Note: the PDK is modified. The flow below ran on IHP SG13G2 with a modified .lib file, in which the cells' delays, pin capacitances and power were randomly rescaled. The results are therefore not those of the original IHP SG13G2. The other PDK files (.lef, .gds, wire RC) are unchanged.

## config.mk

```make
export PLATFORM = ihp-sg13g2
export DESIGN_NAME = execute_in_stage
export DESIGN_NICKNAME = d
export VERILOG_FILES = /design/src/rtl/execute_in_stage.sv
export SDC_FILE = /design/constraint.sdc
export NUM_CORES = 1
export LEC_CHECK = 0
export BUFFER_PORTS_ARGS = -buffer_cell sg13g2_buf_4
export CELL_PAD_IN_SITES_DETAIL_PLACEMENT = 0
export CELL_PAD_IN_SITES_GLOBAL_PLACEMENT = 1
export CORE_MARGIN = 20
export CORE_UTILIZATION = 49
export DETAILED_ROUTE_END_ITERATION = 8
export HOLD_SLACK_MARGIN = 0.08
export LIB_FILES = /design/modified/sg13g2_stdcell_typ_1p20V_25C.lib
export MAX_ROUTING_LAYER = Metal4
export PLACE_DENSITY = 0.91
export SYNTH_ARGS = -nofsm -noshare
export SYNTH_HDL_FRONTEND = slang
export SYNTH_SLANG_ARGS = --single-unit
```

## constraint.sdc

```tcl
create_clock -name clock -period 5.6 [get_ports clock]
set_input_delay 0.28 -clock clock [delete_from_list [all_inputs] [get_ports clock]]
set_output_delay 0.28 -clock clock [all_outputs]
set_load 0.005 [all_outputs]
```

## src/rtl/execute_in_stage.sv

```systemverilog
// Execute-stage input buffer: captures decode outputs one cycle after en_decode
// into a small circular FIFO and holds decode off while a control instruction is buffered.
module execute_in_stage #(
    parameter int DEPTH = 2
) (
    input  logic        clock,
    input  logic        reset,
    input  logic        run,
    input  logic        Mem_Control,
    input  logic [5:0]  E_Control,
    input  logic [1:0]  W_Control,
    input  logic [15:0] IR,
    input  logic [15:0] npc_out,
    output logic        en_decode,
    input  logic        ex_ready,
    output logic        ex_valid,
    output logic        ex_Mem_Control,
    output logic [5:0]  ex_E_Control,
    output logic [1:0]  ex_W_Control,
    output logic [15:0] ex_IR,
    output logic [15:0] ex_npc,
    output logic [15:0] instr_count
);

    localparam int PW = (DEPTH > 2) ? 2 : 1;

    typedef struct packed {
        logic        mem;
        logic [5:0]  e;
        logic [1:0]  w;
        logic [15:0] ir;
        logic [15:0] npc;
    } entry_t;

    entry_t          fifo_q [DEPTH];
    logic [PW-1:0]   head_q, head_d;
    logic [PW-1:0]   tail_q, tail_d;
    logic [2:0]      count_q, count_d;
    logic [2:0]      ctrl_cnt_q, ctrl_cnt_d;
    logic            pending_q;
    logic [15:0]     instr_count_q, instr_count_d;

    entry_t          head_entry;
    logic            capture;
    logic            pop;
    logic            ctrl_in;
    logic            ctrl_out;
    logic [3:0]      occupancy;

    function automatic logic is_ctrl(input logic [15:0] ir);
        return (ir[15:12] == 4'b0000) || (ir[15:12] == 4'b1100) ||
               (ir[15:12] == 4'b0100) || (ir[15:12] == 4'b1111);
    endfunction

    function automatic logic [PW-1:0] next_ptr(input logic [PW-1:0] p);
        return (p == PW'(DEPTH - 1)) ? '0 : p + 1'b1;
    endfunction

    // Slots already filled plus the one in flight from decode.
    assign occupancy  = 4'(count_q) + 4'(pending_q);
    assign en_decode  = run && !reset && (ctrl_cnt_q == 3'd0) && (occupancy < 4'(DEPTH));

    assign head_entry = fifo_q[head_q];
    assign ex_valid   = (count_q != 3'd0);
    assign capture    = pending_q;
    assign pop        = ex_valid && ex_ready;
    assign ctrl_in    = capture && is_ctrl(IR);
    assign ctrl_out   = pop && is_ctrl(head_entry.ir);

    assign ex_Mem_Control = ex_valid ? head_entry.mem : 1'b0;
    assign ex_E_Control   = ex_valid ? head_entry.e   : 6'd0;
    assign ex_W_Control   = ex_valid ? head_entry.w   : 2'd0;
    assign ex_IR          = ex_valid ? head_entry.ir  : 16'd0;
    assign ex_npc         = ex_valid ? head_entry.npc : 16'd0;
    assign instr_count    = instr_count_q;

    always_comb begin
        head_d        = head_q;
        tail_d        = tail_q;
        count_d       = count_q;
        ctrl_cnt_d    = ctrl_cnt_q;
        instr_count_d = instr_count_q;

        if (capture) begin
            tail_d = next_ptr(tail_q);
        end
        if (pop) begin
            head_d        = next_ptr(head_q);
            instr_count_d = instr_count_q + 16'd1;
        end

        case ({capture, pop})
            2'b10:   count_d = count_q + 3'd1;
            2'b01:   count_d = count_q - 3'd1;
            default: count_d = count_q;
        endcase

        case ({ctrl_in, ctrl_out})
            2'b10:   ctrl_cnt_d = ctrl_cnt_q + 3'd1;
            2'b01:   ctrl_cnt_d = ctrl_cnt_q - 3'd1;
            default: ctrl_cnt_d = ctrl_cnt_q;
        endcase
    end

    always_ff @(posedge clock) begin
        if (reset) begin
            head_q        <= '0;
            tail_q        <= '0;
            count_q       <= 3'd0;
            ctrl_cnt_q    <= 3'd0;
            pending_q     <= 1'b0;
            instr_count_q <= 16'd0;
        end else begin
            head_q        <= head_d;
            tail_q        <= tail_d;
            count_q       <= count_d;
            ctrl_cnt_q    <= ctrl_cnt_d;
            pending_q     <= en_decode;
            instr_count_q <= instr_count_d;
        end
    end

    // Payload storage needs no reset: ex_* outputs are masked while empty.
    always_ff @(posedge clock) begin
        if (!reset && capture) begin
            fifo_q[tail_q] <= '{mem: Mem_Control, e: E_Control, w: W_Control,
                                ir: IR, npc: npc_out};
        end
    end

    overflow_chk: assert property (@(posedge clock) disable iff (reset)
        !(pending_q && (count_q == 3'(DEPTH))));

endmodule

```

## ihp-sg13g2_excerpts/config.mk

```make
# Some lines of ihp-sg13g2/config.mk
# A value set with ?= is a default, which the design's own settings replace.
export DONT_USE_CELLS += \
sg13g2_lgcp_1 \
sg13g2_sighold \
sg13g2_slgcp_1 \
sg13g2_dfrbp_2
export CORE_MARGIN ?= 17.5
export PLACE_DENSITY ?= 0.65
export MIN_ROUTING_LAYER    ?= Metal2
export MAX_ROUTING_LAYER    ?= Metal5
```

## ihp-sg13g2_excerpts/tech.lef

```lef
# Some lines of ihp-sg13g2/lef/sg13g2_tech.lef
LAYER Metal1
  TYPE ROUTING ;
  DIRECTION HORIZONTAL ;
  PITCH 0.42 ;
  WIDTH 0.16 ;
END Metal1
LAYER Metal2
  TYPE ROUTING ;
  DIRECTION VERTICAL ;
  PITCH 0.48 ;
  WIDTH 0.20 ;
END Metal2
LAYER Metal3
  TYPE ROUTING ;
  DIRECTION HORIZONTAL ;
  PITCH 0.42 ;
  WIDTH 0.20 ;
END Metal3
LAYER Metal4
  TYPE ROUTING ;
  DIRECTION VERTICAL ;
  PITCH 0.48 ;
  WIDTH 0.20 ;
END Metal4
LAYER Metal5
  TYPE ROUTING ;
  DIRECTION HORIZONTAL ;
  PITCH 0.42 ;
  WIDTH 0.20 ;
END Metal5
# Some lines of ihp-sg13g2/lef/sg13g2_stdcell.lef
SITE CoreSite
  CLASS CORE ;
  SIZE 0.48 BY 3.78 ;
END CoreSite
```

## ihp-sg13g2_excerpts/setRC.tcl

```tcl
# Some lines of ihp-sg13g2/setRC.tcl
# Resistance in kohm and capacitance in pF, per um of wire. Final timing uses extracted values instead.
set_layer_rc -layer Metal2 -resistance 2.53519E-03 -capacitance 1.69121E-04
set_layer_rc -layer Metal3 -resistance 1.54329E-03 -capacitance 1.82832E-04
set_layer_rc -layer Metal4 -resistance 6.31424E-04 -capacitance 1.66454E-04
set_layer_rc -layer Metal5 -resistance 6.84051E-04 -capacitance 8.57431E-05
set_wire_rc -signal -resistance 2.07259E-03 -capacitance 1.73072E-04
set_wire_rc -clock -resistance 2.48603E-03 -capacitance 1.44812E-04
```

## ihp-sg13g2_excerpts/modified/cells.lib

```liberty
/* modified .lib: these are not the original PDK's values */
/* Excerpt of the modified library that the flow read. It holds, for a selection of cell families,
   the type with the most instances after synthesis of the first run. It also covers part of the
   worst setup path after synthesis of the first run. Delay tables are given for some arcs of that
   path, cut to the rows and columns near its slews and loads. Where several tables fit an arc's
   edges, the slowest sets its delay; tables that set no delay on this path are left out. Further
   tables are examples, with their first few index points only. Other cells, attributes and tables
   are omitted. */
/* /design/modified/sg13g2_stdcell_typ_1p20V_25C.lib (modified) */
library (sg13g2_stdcell_typ_1p20V_25C) {
  delay_model : table_lookup;
  capacitive_load_unit (1,pf);
  leakage_power_unit : "1pW";
  time_unit : "1ns";
  voltage_unit : "1V";
  nom_voltage : 1.2;
  power_lut_template (POWER_7x7ds1) {
    variable_1 : input_transition_time;
    variable_2 : total_output_net_capacitance;
  }
  lu_table_template (TIMING_DELAY_7x7ds1) {
    variable_1 : input_net_transition;
    variable_2 : total_output_net_capacitance;
  }
  power_lut_template (passive_POWER_7x1ds1) {
    variable_1 : input_transition_time;
  }
  cell (sg13g2_a21oi_1) {
    area : 9.072;
    cell_leakage_power : 65.2519;
    pin (Y) {
      direction : "output";
      function : "!((A1*A2)+B1)";
      max_capacitance : 0.3;
      timing () {
        related_pin : "A1";
        timing_sense : negative_unate;
        timing_type : combinational;
        cell_rise (TIMING_DELAY_7x7ds1) {
          index_1 ("0.0186, 0.0966");
          index_2 ("0.001, 0.0234, 0.039");
          values ( \
            "0.0778709, 0.296647, 0.446102", \
            "0.120595, 0.350529, 0.500688" \
          );
        }
      }
      internal_power () {
        related_pin : "B1";
        rise_power (POWER_7x7ds1) {
          index_1 ("0.0186, 0.0966");
          index_2 ("0.001, 0.0234");
          values ( \
            "0.00284417, 0.00341164", \
            "0.00276878, 0.00309601" \
          );
        }
      }
    }
    pin (A1) {
      direction : "input";
      capacitance : 0.0039181;
    }
    pin (A2) {
      direction : "input";
      capacitance : 0.00396434;
    }
    pin (B1) {
      direction : "input";
      capacitance : 0.00374178;
    }
  }
  cell (sg13g2_and2_1) {
    area : 9.072;
    cell_leakage_power : 116.969;
    pin (X) {
      direction : "output";
      function : "(A*B)";
      max_capacitance : 0.3;
      timing () {
        related_pin : "A";
        timing_sense : positive_unate;
        timing_type : combinational;
        cell_rise (TIMING_DELAY_7x7ds1) {
          index_1 ("0.0186, 0.0966, 0.174");
          index_2 ("0.001, 0.0234, 0.039");
          values ( \
            "0.0616567, 0.125626, 0.16627", \
            "0.0915931, 0.156468, 0.197041", \
            "0.111238, 0.176881, 0.217665" \
          );
        }
      }
    }
    pin (A) {
      direction : "input";
      capacitance : 0.00300022;
    }
    pin (B) {
      direction : "input";
      capacitance : 0.00299262;
    }
  }
  cell (sg13g2_buf_1) {
    area : 7.2576;
    cell_leakage_power : 50.7458;
    pin (X) {
      direction : "output";
      function : "A";
      max_capacitance : 0.3;
    }
    pin (A) {
      direction : "input";
      capacitance : 0.00314611;
    }
  }
  cell (sg13g2_buf_8) {
    area : 23.5872;
    pin (X) {
      direction : "output";
      function : "A";
      max_capacitance : 2.4;
      timing () {
        related_pin : "A";
        timing_sense : positive_unate;
        timing_type : combinational;
        cell_rise (TIMING_DELAY_7x7ds1) {
          index_1 ("0.0966, 0.174");
          index_2 ("0.001, 0.1872");
          values ( \
            "0.0936785, 0.167695", \
            "0.118276, 0.194256" \
          );
        }
      }
    }
    pin (A) {
      direction : "input";
      capacitance : 0.0119064;
    }
  }
  cell (sg13g2_dfrbpq_1) {
    area : 48.9888;
    cell_leakage_power : 336.941;
    pin (Q) {
      direction : "output";
      function : "IQ";
      max_capacitance : 0.3;
      timing () {
        related_pin : "CLK";
        timing_sense : non_unate;
        timing_type : rising_edge;
        cell_rise (TIMING_DELAY_7x7ds1) {
          index_1 ("0.0186, 0.0966");
          index_2 ("0.001, 0.0234");
          values ( \
            "0.254789, 0.361136", \
            "0.316029, 0.423314" \
          );
        }
      }
    }
    pin (CLK) {
      direction : "input";
      capacitance : 0.00398834;
      internal_power () {
        rise_power (passive_POWER_7x1ds1) {
          index_1 ("0.0186, 0.0966");
          values ( \
            "0.0122619, 0.0118332" \
          );
        }
      }
    }
    pin (D) {
      direction : "input";
      capacitance : 0.00204425;
    }
    pin (RESET_B) {
      direction : "input";
      capacitance : 0.00732479;
    }
    ff (IQ,IQN) {
      clear : "RESET_B'";
      clocked_on : "CLK";
      next_state : "D";
    }
  }
  cell (sg13g2_inv_1) {
    area : 5.4432;
    cell_leakage_power : 41.5821;
    pin (Y) {
      direction : "output";
      function : "!(A)";
      max_capacitance : 0.3;
      timing () {
        related_pin : "A";
        timing_sense : negative_unate;
        timing_type : combinational;
        cell_rise (TIMING_DELAY_7x7ds1) {
          index_1 ("0.0186, 0.0966");
          index_2 ("0.001, 0.0234");
          values ( \
            "0.0361939, 0.149419", \
            "0.0701068, 0.224187" \
          );
        }
      }
    }
    pin (A) {
      direction : "input";
      capacitance : 0.00289612;
    }
  }
  cell (sg13g2_mux2_1) {
    area : 18.144;
    cell_leakage_power : 118.243;
    pin (X) {
      direction : "output";
      function : "(!S*A0)+(S*A1)";
      max_capacitance : 0.3;
      timing () {
        related_pin : "S";
        timing_sense : negative_unate;
        timing_type : combinational;
        when : "(A0 * !A1)";
        cell_rise (TIMING_DELAY_7x7ds1) {
          index_1 ("0.0186, 0.0966, 0.174");
          index_2 ("0.001, 0.0234");
          values ( \
            "0.15832, 0.253181", \
            "0.203942, 0.298946", \
            "0.232315, 0.327283" \
          );
        }
      }
      internal_power () {
        related_pin : "S";
        rise_power (POWER_7x7ds1) {
          index_1 ("0.0186, 0.0966");
          index_2 ("0.001, 0.0234");
          values ( \
            "0.0138875, 0.0144698", \
            "0.0137477, 0.0143005" \
          );
        }
      }
    }
    pin (A0) {
      direction : "input";
      capacitance : 0.00308641;
    }
    pin (A1) {
      direction : "input";
      capacitance : 0.00320192;
    }
    pin (S) {
      direction : "input";
      capacitance : 0.00560584;
    }
  }
  cell (sg13g2_nand2_1) {
    area : 7.2576;
    cell_leakage_power : 48.7474;
    pin (Y) {
      direction : "output";
      function : "!(A*B)";
      max_capacitance : 0.3;
      timing () {
        related_pin : "A";
        timing_sense : negative_unate;
        timing_type : combinational;
        cell_rise (TIMING_DELAY_7x7ds1) {
          index_1 ("0.0186, 0.0966, 0.174");
          index_2 ("0.001, 0.0234, 0.039");
          values ( \
            "0.0324867, 0.12421, 0.186037", \
            "0.062499, 0.185204, 0.249236", \
            "0.0774764, 0.23353, 0.305211" \
          );
        }
      }
    }
    pin (A) {
      direction : "input";
      capacitance : 0.0031168;
    }
    pin (B) {
      direction : "input";
      capacitance : 0.00321637;
    }
  }
  cell (sg13g2_nor2_1) {
    area : 7.2576;
    cell_leakage_power : 41.4618;
    pin (Y) {
      direction : "output";
      function : "!(A+B)";
      max_capacitance : 0.3;
    }
    pin (A) {
      direction : "input";
      capacitance : 0.00334475;
    }
    pin (B) {
      direction : "input";
      capacitance : 0.00321097;
    }
  }
  cell (sg13g2_nor4_2) {
    area : 21.7728;
    pin (Y) {
      direction : "output";
      function : "!(A+B+C+D)";
      max_capacitance : 0.6;
      timing () {
        related_pin : "C";
        timing_sense : negative_unate;
        timing_type : combinational;
        cell_rise (TIMING_DELAY_7x7ds1) {
          index_1 ("0.0186, 0.0966");
          index_2 ("0.001, 0.0468");
          values ( \
            "0.106128, 0.425147", \
            "0.133591, 0.45545" \
          );
        }
      }
    }
    pin (A) {
      direction : "input";
      capacitance : 0.00633477;
    }
    pin (B) {
      direction : "input";
      capacitance : 0.00628888;
    }
    pin (C) {
      direction : "input";
      capacitance : 0.00623927;
    }
    pin (D) {
      direction : "input";
      capacitance : 0.00608737;
    }
  }
  cell (sg13g2_o21ai_1) {
    area : 9.072;
    cell_leakage_power : 87.3816;
    pin (Y) {
      direction : "output";
      function : "!((A1+A2)*B1)";
      max_capacitance : 0.3;
      timing () {
        related_pin : "A1";
        timing_sense : negative_unate;
        timing_type : combinational;
        cell_rise (TIMING_DELAY_7x7ds1) {
          index_1 ("0.0186, 0.0966, 0.174");
          index_2 ("0.001, 0.0234, 0.039");
          values ( \
            "0.0828835, 0.277297, 0.41042", \
            "0.118232, 0.31748, 0.450953", \
            "0.141216, 0.351869, 0.485831" \
          );
        }
      }
    }
    pin (A1) {
      direction : "input";
      capacitance : 0.00330412;
    }
    pin (A2) {
      direction : "input";
      capacitance : 0.00327379;
    }
    pin (B1) {
      direction : "input";
      capacitance : 0.00314544;
    }
  }
  cell (sg13g2_or3_1) {
    area : 12.7008;
    cell_leakage_power : 82.9076;
    pin (X) {
      direction : "output";
      function : "(A+B+C)";
      max_capacitance : 0.3;
      timing () {
        related_pin : "A";
        timing_sense : positive_unate;
        timing_type : combinational;
        cell_rise (TIMING_DELAY_7x7ds1) {
          index_1 ("0.0186, 0.0966");
          index_2 ("0.001, 0.0234");
          values ( \
            "0.0955435, 0.195652", \
            "0.156054, 0.256746" \
          );
        }
      }
    }
    pin (A) {
      direction : "input";
      capacitance : 0.002698;
    }
    pin (B) {
      direction : "input";
      capacitance : 0.00262874;
    }
    pin (C) {
      direction : "input";
      capacitance : 0.0024992;
    }
  }
  cell (sg13g2_tiehi) {
    area : 7.2576;
    cell_leakage_power : 23.8071;
    pin (L_HI) {
      direction : "output";
      function : "1";
    }
  }
  cell (sg13g2_xnor2_1) {
    area : 14.5152;
    cell_leakage_power : 118.808;
    pin (Y) {
      direction : "output";
      function : "!(A^B)";
      max_capacitance : 0.3;
      timing () {
        related_pin : "A";
        timing_sense : non_unate;
        timing_type : combinational;
        cell_rise (TIMING_DELAY_7x7ds1) {
          index_1 ("0.0186, 0.0966, 0.174");
          index_2 ("0.001, 0.0234");
          values ( \
            "0.0571159, 0.195736", \
            "0.0860347, 0.229512", \
            "0.104, 0.258685" \
          );
        }
      }
    }
    pin (A) {
      direction : "input";
      capacitance : 0.00837647;
    }
    pin (B) {
      direction : "input";
      capacitance : 0.00758158;
    }
  }
}
```

# results with the modified .lib
# Use of the excerpt's cells after synthesis of the first run
# cell count area_um2
set synth_cell_usage {}
lappend synth_cell_usage {dfrbpq_1 108 5290.8}
lappend synth_cell_usage {mux2_1 87 1578.5}
lappend synth_cell_usage {nand2_1 49 355.6}
lappend synth_cell_usage {a21oi_1 43 390.1}
lappend synth_cell_usage {nor2_1 28 203.2}
lappend synth_cell_usage {buf_1 25 181.4}
lappend synth_cell_usage {xnor2_1 12 174.2}
lappend synth_cell_usage {and2_1 7 63.5}
lappend synth_cell_usage {inv_1 6 32.7}
lappend synth_cell_usage {o21ai_1 4 36.3}
lappend synth_cell_usage {buf_8 2 47.2}
lappend synth_cell_usage {nor4_2 1 21.8}
lappend synth_cell_usage {or3_1 1 12.7}
lappend synth_cell_usage {tiehi 1 7.3}
lappend synth_cell_usage {{types not in the excerpt (19)} 101 1103.2}
lappend synth_cell_usage {{all cells} 475 9498.4}

# Cell delays on the worst setup path before layout of the first run
# Ideal clock, no wire load.
dict set report synth_path_start {
  path_kind {flip-flop to flip-flop}
  launch_clk_at_ns 0.0000
}
# cell pins edge_in_out input_transition_ns load_pF cell_delay_ns
set synth_path_arcs {}
lappend synth_path_arcs {dfrbpq_1 {CLK to Q} {rise to rise} 0.0000 0.0121 0.2928}
lappend synth_path_arcs {buf_8 {A to X} {rise to rise} 0.0974 0.0399 0.1094}
lappend synth_path_arcs {mux2_2 {S to X} {rise to fall} 0.0364 0.0200 0.2742}
lappend synth_path_arcs {mux4_1 {S1 to X} {fall to fall} 0.0851 0.0062 0.1784}
lappend synth_path_arcs {nor4_2 {C to Y} {fall to rise} 0.0662 0.0146 0.2179}
lappend synth_path_arcs {mux2_2 {S to X} {rise to fall} 0.2144 0.0056 0.3156}
lappend synth_path_arcs {mux2_1 {S to X} {fall to rise} 0.0569 0.0020 0.1851}
dict set report synth_path_end {
  arrival_time_ns 1.5734
  required_ns 5.4000
  path_slack_ns 3.8266
}

# results with the modified .lib
==> results of run 1 <==
## where the power goes
part | internal [mW] | switching [mW]
sequential | 1.59 | 0.107
combinational | 0.460 | 0.285
clock | 0.437 | 0.281
## worst register-to-register path: cells and delay by family (launching register included)
family / cells / stage delay (ns)
simple gates: 1 / 0.65
mux: 1 / 0.28
buf+inv: 5 / 1.18
flops: 1 / 0.34
## cell families (layout without fill, tap and decap cells)
kind of cell,after synthesis,after routing
mux,91,91
other cells,1,108
flops,108,108
simple gates,164,164
compound gates,52,52
xor+xnor,19,19
buf+inv,40,166
## cell usage after synthesis
cell type        instances
sg13g2_nor3_1            7
sg13g2_nand2_1          49
sg13g2_and3_1            3
sg13g2_mux2_1           87
sg13g2_and4_1            3
sg13g2_nor4_1            7
sg13g2_mux4_1            1
sg13g2_nor2_1           28
sg13g2_and2_1            7
sg13g2_nand4_1           4
sg13g2_tiehi             1
sg13g2_nand2b_1         37
sg13g2_buf_2             6
sg13g2_dfrbpq_1        108
sg13g2_nor3_2            1
sg13g2_a221oi_1          2
sg13g2_nand3b_1          2
sg13g2_a21o_1            3
sg13g2_o21ai_1           4
sg13g2_nand3_1           6
sg13g2_buf_8             2
sg13g2_a21oi_1          43
sg13g2_inv_4             1
sg13g2_buf_1            25
sg13g2_nor4_2            1
sg13g2_nor2b_1           6
sg13g2_or3_1             1
sg13g2_or2_1             1
sg13g2_xor2_1            7
sg13g2_nand2_2           1
sg13g2_inv_1             6
sg13g2_xnor2_1          12
sg13g2_mux2_2            3
## area by class of cell
type	instances	area [um^2]	share of cell area (%)
sequential	108	5290	42.2
tie	108	784	6.26
clock buffer	21	786	6.27
timing repair buffer	138	1750	14.0
multi-input combinational	326	3870	30.9
inverter	7	43.5	0.348
## registers in the layout, summed over array words and instances, names as in the netlist, named ones only
register,flops
fifo_q,82
instr_count,16
count_q,3
ctrl_cnt_q,3
capture,1
head_q,1
tail_q,1
## routing by layer
metal	GRT usage, %	vias to the layer above	routed length, um
Metal5	-	-	0
Metal2	18.8	1651	9380
Metal4	0	0	194
Metal1	-	2062	-
Metal3	11.2	41	7490
## through the flow
stage	total power, mW	hold slack [ns]
after global placement	2.43	0.481
after floorplan	2.20	0.430
after CTS	3.19	0.110
final	3.16	0.125
after detailed placement	2.46	0.485
after global routing	3.28	0.108
## how the worst min path moves through the flow
stage / slack (ns) / depth (start not counted) / end / from
2_1_floorplan: 0.43 / 2 / fifo_q[0][31] / IR[15]
3_3_place_gp: 0.48 / 2 / head_q / reset
3_5_place_dp: 0.49 / 2 / instr_count[2] / reset
4_1_cts: 0.11 / 2 / head_q / reset
5_1_grt: 0.11 / 2 / instr_count[2] / reset
6_report: 0.13 / 2 / instr_count[2] / reset
==> impl_summary.log, run 1 <==
[metrics] Worst Skew: 0.00377 ns
[metrics] IO Count: 104
[metrics] Sinks on Clock Net: approximately 110
[metrics] chain of cells forming the critical path: inv_1 -> nor3_1 -> buf_1 -> buf_1 -> buf_1 -> buf_1 -> mux2_1
[metrics] dominant combinational cell family by area after synthesis: multiplexers
[metrics] critical path's slowest cell: sg13g2_nor3_1
[metrics] Num CTS Buffers: 17
[metrics] share of the synthesized netlist area taken by xor and xnor gates: 2.90%
[metrics] wire length of the first global-routing pass: 26.6 mm
[metrics] DP HPWL: 13.4 mm
[metrics] Relative slew margins: 69.8%
[metrics] minimum period implied by the final worst setup slack: 2.64 ns
[metrics] Hold Buf Count CTS: 0
[metrics] number of placement rows: 36
[metrics] total global routing overflow: 0
[metrics] Reg-to-Reg End: fifo_q[0][39]
[metrics] unrepaired setup endpoints after global routing: false
[metrics] final net count: 751
[metrics] number of maximum-capacitance constraint violations: 0
[metrics] worst min-delay path class: in2reg
[metrics] Diodes inserted: 0
[metrics] number of antenna violations at the first check in global routing: 0
[metrics] H-tree depth: 4
[metrics] pin slew with the least headroom to its limit: roughly 0.76 ns
[metrics] maximum single-stage delay on the critical path: 0.65 ns
[metrics] peak supply drop: about 2.1 mV
[metrics] leading cell types in the layout, fill and taps excluded: 108 x sg13g2_dfrbpq_1, 108 x sg13g2_tiehi, 103 x sg13g2_buf_4, 87 x sg13g2_mux2_1, 49 x sg13g2_nand2_1
[metrics] compound-cell area share of the yosys netlist: 5.20%
[metrics] multiplexer area fraction after synthesis: about 18%
[metrics] core area: 18,900 um^2
[metrics] PortBufs: 103
[metrics] simple-gate portion of the synthesized area: between 10% and 20%
[metrics] post-DR wirelength/cell: 24.1 um
[metrics] most area-consuming cells after synthesis: sg13g2_dfrbpq_1 56%, sg13g2_mux2_1 17%, sg13g2_a21oi_1 4.1%
[metrics] area of all placed cells without fillers: 12,500 um^2
[metrics] final cell utilization of the core: 66.4%
[metrics] nature of the critical path endpoint: flop
[metrics] Max Freq: 379 MHz
[metrics] count of distinct cell types in the synthesized netlist: 33
[metrics] post-CTS setup buffer count: 0
[metrics] yosys warns: 1
[metrics] register area share after synthesis: 55.7%
[metrics] setup TNS after final layout: 0 ns
[metrics] Routability Congestion: approximately 0.66
[metrics] vias after detailed routing: 3,754
[metrics] number of hold violations in the final report: 0
[metrics] violated checks: fanout limit
[metrics] Reg-to-Reg Start: capture
[metrics] Startpoint Class: flop
[metrics] Total Die Area: between 30,000 and 40,000 um^2
[metrics] DRT Pass-1 Iters: 4
[metrics] Critical Path Fanout Max: 8
[metrics] clock insertion delay at the later pin of the skew report: roughly 0.35 ns
[metrics] CP most frequent cell: sg13g2_buf_1
[metrics] post-placement cell area: 11,700 um^2
[metrics] family with the most delay on the worst path: buffers and inverters
[metrics] gr usage total: roughly 10%
[metrics] count of fill cells added during filler insertion: 877
[metrics] Yosys top cell area share: 55.7%
[metrics] leading area contributor after synthesis: sg13g2_dfrbpq_1
[metrics] Final Non-Filler Cells: between 700 and 800
[metrics] critical path depth: 7
[metrics] maximum clock insertion buffer count: 2
[metrics] Buf/Inv on CP: 5
[metrics] vias in the first global route: 4,091
[metrics] total routed wirelength: 17.1 mm
[metrics] mean number of vias per cell: 5.30
[metrics] Well Taps: 0
[metrics] clock transition time at the flip-flop clock pins of the worst setup and hold paths: approximately 0.030 ns
[metrics] number of nets with antenna violations after detailed routing: 0
[metrics] die width: about 180 um
[metrics] crit path DAT: 2.79 ns
[metrics] Setup crit end: fifo_q[0][39]
[metrics] Placement Setup Slack: 2.97 ns
[metrics] setup slack of the worst register-to-register path: 2.96 ns
[metrics] proportion of layout cells with a drive suffix above 1: between 10% and 20%
[metrics] worst path required time: 5.75 ns
[metrics] critical path class: reg2reg
[metrics] number of instances in the placed design: 687
[metrics] root buffer cell: sg13g2_buf_8
[metrics] Post-Synthesis Cell Area: 9500 um^2
[metrics] pins over their fanout limit: 1
[metrics] register bit count reported by yosys: ~110
[metrics] starting utilization of the core area: 50.3%
[metrics] number of cells on the worst reg-to-reg path: 7
[metrics] reported leakage power: 225 nW
[metrics] number of slew-limit violations in the final report: 0
[metrics] power per standard cell area: 252 nW/um^2
[metrics] Finish-stage setup viols: 0
[metrics] TritonCTS clock tree: built
[metrics] post-synthesis instance total: 475
[metrics] post-cts resize count: 0
[metrics] drt initial violations: 81
[metrics] launching element of the worst setup path: capture
[metrics] drt drc: 0
[metrics] largest net degree at the start of global routing: 17
[metrics] Mapped Avg Cell Area: 20.0 um^2
[metrics] fin crit share: between 40% and 50%
[metrics] Synth-to-Final Area Change: 31.9%
[metrics] chip height: 179 um
[metrics] minimum setup slack in the final design: 2.96 ns
[metrics] run status: finished, violations left
Power figures use the tool's default switching activity.
==> run 2: changes to the inputs <==
CORE_UTILIZATION = 46   (was 49)
PLACE_DENSITY = 0.86   (was 0.91)
clock period = 2.7 ns   (was 5.6 ns; I/O delays follow)
# results with the modified .lib
==> run 2 against run 1 <==
The run still ends with fanout limit unresolved; global-route usage is essentially flat; total power rose by 110%; core utilization shrank 0.43 points; critical path type is now reg2out; critical path depth decreased by 1; clock power rose by 110%; non-clock buffer count increased by 45; worst hold slack improved by 0.028 ns; die area is 5.0% higher; clock skew is 0.00083 ns higher; via count increased by 5.2%.
==> impl_summary.log, run 2 (synthesized netlist as in run 1, its figures left out) <==
[metrics] run status: finished, violations left
[metrics] violated checks: fanout limit
[metrics] critical path class: reg2out
[metrics] pins over their fanout limit: 1
[metrics] number of maximum-capacitance constraint violations: 0
[metrics] Relative slew margins: between 80% and 90%
[metrics] Metal3 Usage GRT: 11.5%
[metrics] clock transition time at the flip-flop clock pins of the worst setup and hold paths: around 0.030 ns
[metrics] post-CTS setup buffer count: 0
[metrics] Finish-stage setup viols: 0
[metrics] number of antenna violations at the first check in global routing: 0
[metrics] Placement Setup Slack: approximately 0.64 ns
[metrics] minimum setup slack in the final design: 0.552 ns
[metrics] mean number of vias per cell: 5.25
[metrics] wire length of the first global-routing pass: 28.4 mm
[metrics] Hold Buf Count CTS: 42
[metrics] root buffer cell: sg13g2_buf_8
[metrics] worst min-delay path class: in2reg
[metrics] post-cts resize count: 0
[metrics] total routed wirelength: 17.9 mm
[metrics] Largest register FFs: 82
[metrics] clock insertion delay at the later pin of the skew report: 0.35 ns
[metrics] core area: 20,100 um^2
[metrics] Worst Skew: roughly 0.0046 ns
[metrics] minimum period implied by the final worst setup slack: 2.15 ns
[metrics] Num CTS Buffers: 17
[metrics] number of nets with antenna violations after detailed routing: 0
[metrics] TritonCTS clock tree: built
[metrics] Synth-to-Final Area Change: 39.3%
[metrics] post-DR wirelength/cell: 23.7 um
[metrics] Max Freq: 466 MHz
[metrics] Metal4 track utilization from global routing: 0%
[metrics] die width: 184 um
[metrics] largest net degree at the start of global routing: 17
[metrics] Total Die Area: 33,700 um^2
[metrics] starting utilization of the core area: 47.3%
[metrics] Critical Path Fanout Max: 7
[metrics] leading cell types in the layout, fill and taps excluded: 108 x sg13g2_dfrbpq_1, 108 x sg13g2_tiehi, 103 x sg13g2_buf_4, 87 x sg13g2_mux2_1, 49 x sg13g2_nand2_1
[metrics] routed wire length on Metal4: 186 um
[metrics] Routed Metal2 length: 9.96 mm
[metrics] Metal3 wire len: ~7.7 mm
[metrics] proportion of layout cells with a drive suffix above 1: 17.4%
[metrics] number of placement rows: 37
[metrics] maximum clock insertion buffer count: 2
[metrics] maximum single-stage delay on the critical path: 0.37 ns
[metrics] power consumption: 6.59 mW
[metrics] nature of the critical path endpoint: primary output
[metrics] IO Count: 104
[metrics] register ranked first by flip-flop count: fifo_q
[metrics] CP most frequent cell: sg13g2_buf_1
[metrics] routing layer with the top usage in global route: Metal2
[metrics] Buf/Inv on CP: 4
[metrics] DRT Pass-1 Iters: 4
[metrics] chain of cells forming the critical path: nor3_2 -> buf_1 -> buf_1 -> buf_1 -> a21oi_1 -> buf_4
[metrics] final net count: just under 800
[metrics] worst path required time: 2.57 ns
[metrics] crit path DAT: ~2.0 ns
[metrics] chip height: 184 um
[metrics] DP HPWL: about 14 mm
[metrics] H-tree depth: 4
[metrics] Sinks on Clock Net: roughly 110
[metrics] setup TNS after final layout: 0 ns
[metrics] peak supply drop: 8.67 mV
[metrics] total global routing overflow: 0
[metrics] gr usage total: 10.2%
[metrics] vias in the first global route: ~4,400
[metrics] GR Layer Usage Metal2: 18.6%
[metrics] pin slew with the least headroom to its limit: roughly 0.47 ns
[metrics] Well Taps: 0
[metrics] Startpoint Class: flop
[metrics] vias after detailed routing: between 3,000 and 4,000
[metrics] drt drc: 0
[metrics] number of instances in the placed design: 690
[metrics] Routability Congestion: 0.644
[metrics] unrepaired setup endpoints after global routing: false
[metrics] reported leakage power: between 200 and 250 nW
[metrics] fin crit share: 79.6%
[metrics] power per standard cell area: 498 nW/um^2
[metrics] number of slew-limit violations in the final report: 0
[metrics] critical path's slowest cell: sg13g2_dfrbpq_1
[metrics] number of hold violations in the final report: 0
[metrics] Final Non-Filler Cells: approximately 750
[metrics] Diodes inserted: 0
[metrics] drt initial violations: 135
[metrics] family with the most delay on the worst path: buffers and inverters
[metrics] PortBufs: 103
-- run 2: worst register-to-register path: stages, from the launching register on --
cell and delay (ns):
sg13g2_dfrbpq_1 0.52, sg13g2_mux2_2 0.40, sg13g2_mux4_1 0.19, sg13g2_nor4_2 0.25, sg13g2_mux2_2 0.34, sg13g2_mux2_1 0.21
-- run 2: power breakdown --
| group | internal (mW) | total, mW | switching (mW) |
|---|---|---|---|
| Sequential | 3.30 | 3.53 | 0.225 |
| Clock | 0.907 | 1.49 | 0.586 |
| Combinational | 0.987 | 1.57 | 0.587 |
| Total | 5.20 | 6.59 | 1.40 |
-- run 2: layout make-up --
class / instances / area, um^2
repair buffers: 183 / 2460
tie cells: 108 / 784
inverters: 7 / 43.5
fillers: 939 / 6840
clock buffers: 21 / 786
flip-flops and latches: 108 / 5290
multi-input cells: 326 / 3870
-- run 2: per-layer routing --
layer / vias up / part of all wire [%]
Metal3: 39 / 43
Metal5: - / 0
Metal1: 2150 / -
Metal2: 1762 / 56
Metal4: 0 / 1.0
-- run 2: path summary, 6_finish.rpt --
check,from,endpoint,slack (ns),cells past startpoint
min,ex_ready,count_q[0],0.15,4
min reg2reg,head_q,flop,0.51,2
max,count_q[2],ex_IR[4],0.55,6
max reg2reg,flop,ctrl_cnt_q[2],0.59,5
-- run 2: metrics by stage --
stage	area [um^2]	hold WS (ns)	util, %
after floorplan	10300	0.285	-
after global placement	11800	0.388	58.6
after detailed placement	11800	0.400	58.6
after CTS	13200	0.147	65.9
after global routing	13200	0.171	65.9
final	13200	0.153	65.9
==> run 3: changes to the inputs <==
CORE_UTILIZATION = 41   (was 46)
PLACE_DENSITY = 0.81   (was 0.86)
clock period = 1.9 ns   (was 2.7 ns; I/O delays follow)
# results with the modified .lib
==> run 3 against run 2 <==
The flow still finishes with violations (fanout limit); total power grew 43%; sequential cell count is the same; register-to-register slack lost 0.53 ns; sequential power grew 42%; via count grew 0.28%; clock power grew 42%; critical path type is now reg2reg; critical endpoint is now ctrl_cnt_q[2].
==> impl_summary.log, run 3 (synthesized netlist as in run 1, its figures left out) <==
[metrics] number of maximum-capacitance constraint violations: 0
[metrics] Total Die Area: 36,900 um^2
[metrics] H-tree depth: 4
[metrics] worst min-delay path class: in2reg
[metrics] power per standard cell area: 702 nW/um^2
[metrics] Largest register FFs: 82
[metrics] leading cell types in the layout, fill and taps excluded: 108 x sg13g2_tiehi, 107 x sg13g2_dfrbpq_1, 105 x sg13g2_buf_4, 87 x sg13g2_mux2_1, 47 x sg13g2_nand2_1
[metrics] DRT Pass-1 Iters: 4
[metrics] pin slew with the least headroom to its limit: 0.279 ns
[metrics] number of antenna violations at the first check in global routing: 0
[metrics] vias in the first global route: 4,316
[metrics] die width: 192 um
[metrics] pins over their fanout limit: 1
[metrics] Critical Path Fanout Max: 4
[metrics] reported leakage power: 298 nW
[metrics] drt initial violations: 157
[metrics] number of slew-limit violations in the final report: 0
[metrics] number of placement rows: 39
[metrics] largest net degree at the start of global routing: 17
[metrics] clock transition time at the flip-flop clock pins of the worst setup and hold paths: around 0.03 ns
[metrics] mean number of vias per cell: 5.15
[metrics] Sinks on Clock Net: between 100 and 150
[metrics] number of nets with antenna violations after detailed routing: 0
[metrics] fin crit share: 96.6%
[metrics] total global routing overflow: 0
[metrics] register ranked first by flip-flop count: fifo_q
[metrics] Startpoint Class: flop
[metrics] run status: finished, violations left
[metrics] Worst Skew: 0.00326 ns
[metrics] PortBufs: 103
[metrics] nature of the critical path endpoint: flop
[metrics] chip height: 192 um
[metrics] Well Taps: 0
[metrics] post-DR wirelength/cell: about 23 um
[metrics] Max Freq: 545 MHz
[metrics] Reg-to-Reg End: ctrl_cnt_q[2]
[metrics] number of cells on the worst reg-to-reg path: 5
[metrics] DP HPWL: 13.9 mm
[metrics] Diodes inserted: 0
[metrics] Finish-stage setup viols: 0
[metrics] setup TNS after final layout: 0 ns
[metrics] wire length of the first global-routing pass: 28.0 mm
[metrics] worst path required time: 2.06 ns
[metrics] gr usage total: under 10%
[metrics] core area: ~22,000 um^2
[metrics] minimum period implied by the final worst setup slack: 1.84 ns
[metrics] Num CTS Buffers: 17
[metrics] TritonCTS clock tree: built
[metrics] Relative slew margins: 88.9%
[metrics] setup slack of the worst register-to-register path: 0.06 ns
[metrics] most common cell after layout, fill and taps aside: sg13g2_tiehi
[metrics] Hold Crit Endpoint: count_q[0]
[metrics] Routability Congestion: between 0.6 and 0.7
[metrics] critical path class: reg2reg
[metrics] total routed wirelength: 18.0 mm
[metrics] crit path DAT: a little under 2 ns
[metrics] Synth-to-Final Area Change: 41.4%
[metrics] clock insertion delay at the later pin of the skew report: 0.35 ns
[metrics] number of cells on the worst hold path: 4
[metrics] launch point of the worst hold path: ex_ready
[metrics] drt drc: 0
[metrics] vias after detailed routing: 3,962
[metrics] proportion of layout cells with a drive suffix above 1: 19.8%
[metrics] number of hold violations in the final report: 0
[metrics] peak supply drop: 6.09 mV
[metrics] starting utilization of the core area: about 42%
[metrics] final net count: 812
[metrics] violated checks: fanout limit
[metrics] root buffer cell: sg13g2_buf_8
[metrics] maximum clock insertion buffer count: 2
[metrics] IO Count: 104
[metrics] unrepaired setup endpoints after global routing: true
[metrics] power consumption: roughly 9.4 mW
==> run 3: metal layers <==
metal | track usage (%) | up-vias | routed length (um)
Metal1 | - | 2182 | -
Metal2 | 16.7 | 1751 | 9690
Metal3 | 10.8 | 29 | 8130
Metal4 | 0 | 0 | 160
Metal5 | - | - | 0
==> run 3: repair_timing <==
item	4_1_cts	5_1_grt
pin swaps	0	1
hold endpoints to repair	84	0
resized for setup	8	13
hold buffers	43	0
setup buffers	0	1
endpoints found under the setup margin	18	38
==> run 3: power breakdown <==
group	switching (mW)	internal, mW
Sequential	0.310	4.69
Clock	0.834	1.29
Combinational	0.864	1.44
Total	2.01	7.42
==> run 3: cell type report <==
type,count,area (um^2)
sequential,108,5290
multi-input combinational,326,3910
inverter,7,43.5
timing repair buffer,199,2620
clock buffer,21,786
fill,1108,8930
tie,108,784
==> run 3: worst max-delay path by stage <==
stage          cells after the start  start             to  slack, ns
6_report                           5   flop  ctrl_cnt_q[2]       0.06
5_1_grt                            8   flop     ex_npc[11]      -0.04
4_1_cts                            8   flop     ex_npc[11]       0.01
3_5_place_dp                       5   flop  ctrl_cnt_q[2]       0.03
3_3_place_gp                       5   flop  ctrl_cnt_q[2]       0.08
2_1_floorplan                      6   flop  ctrl_cnt_q[2]       0.13
==> run 3: critical path, stage by stage, from the launching register on <==
cell             delay (ns)
sg13g2_dfrbpq_2        0.34
sg13g2_buf_1           0.17
sg13g2_mux4_1          0.36
sg13g2_nor4_2          0.25
sg13g2_mux2_2          0.33
sg13g2_mux2_1          0.19
==> run 3: metrics by stage <==
step | setup WS [ns] | cells | area [um^2] | util (%) | hold WS [ns]
floorplan | 0.127 | 582 | 10300 | - | 0.245
CTS | 0.0102 | 768 | 13400 | 59.8 | 0.109
finish | 0.0649 | 769 | 13400 | 60.1 | 0.114
global route | -0.0357 | 769 | 13400 | 60.1 | 0.121
detailed placement | 0.0334 | 704 | 11900 | 53.1 | 0.319
global placement | 0.0792 | 704 | 11900 | 53.1 | 0.320
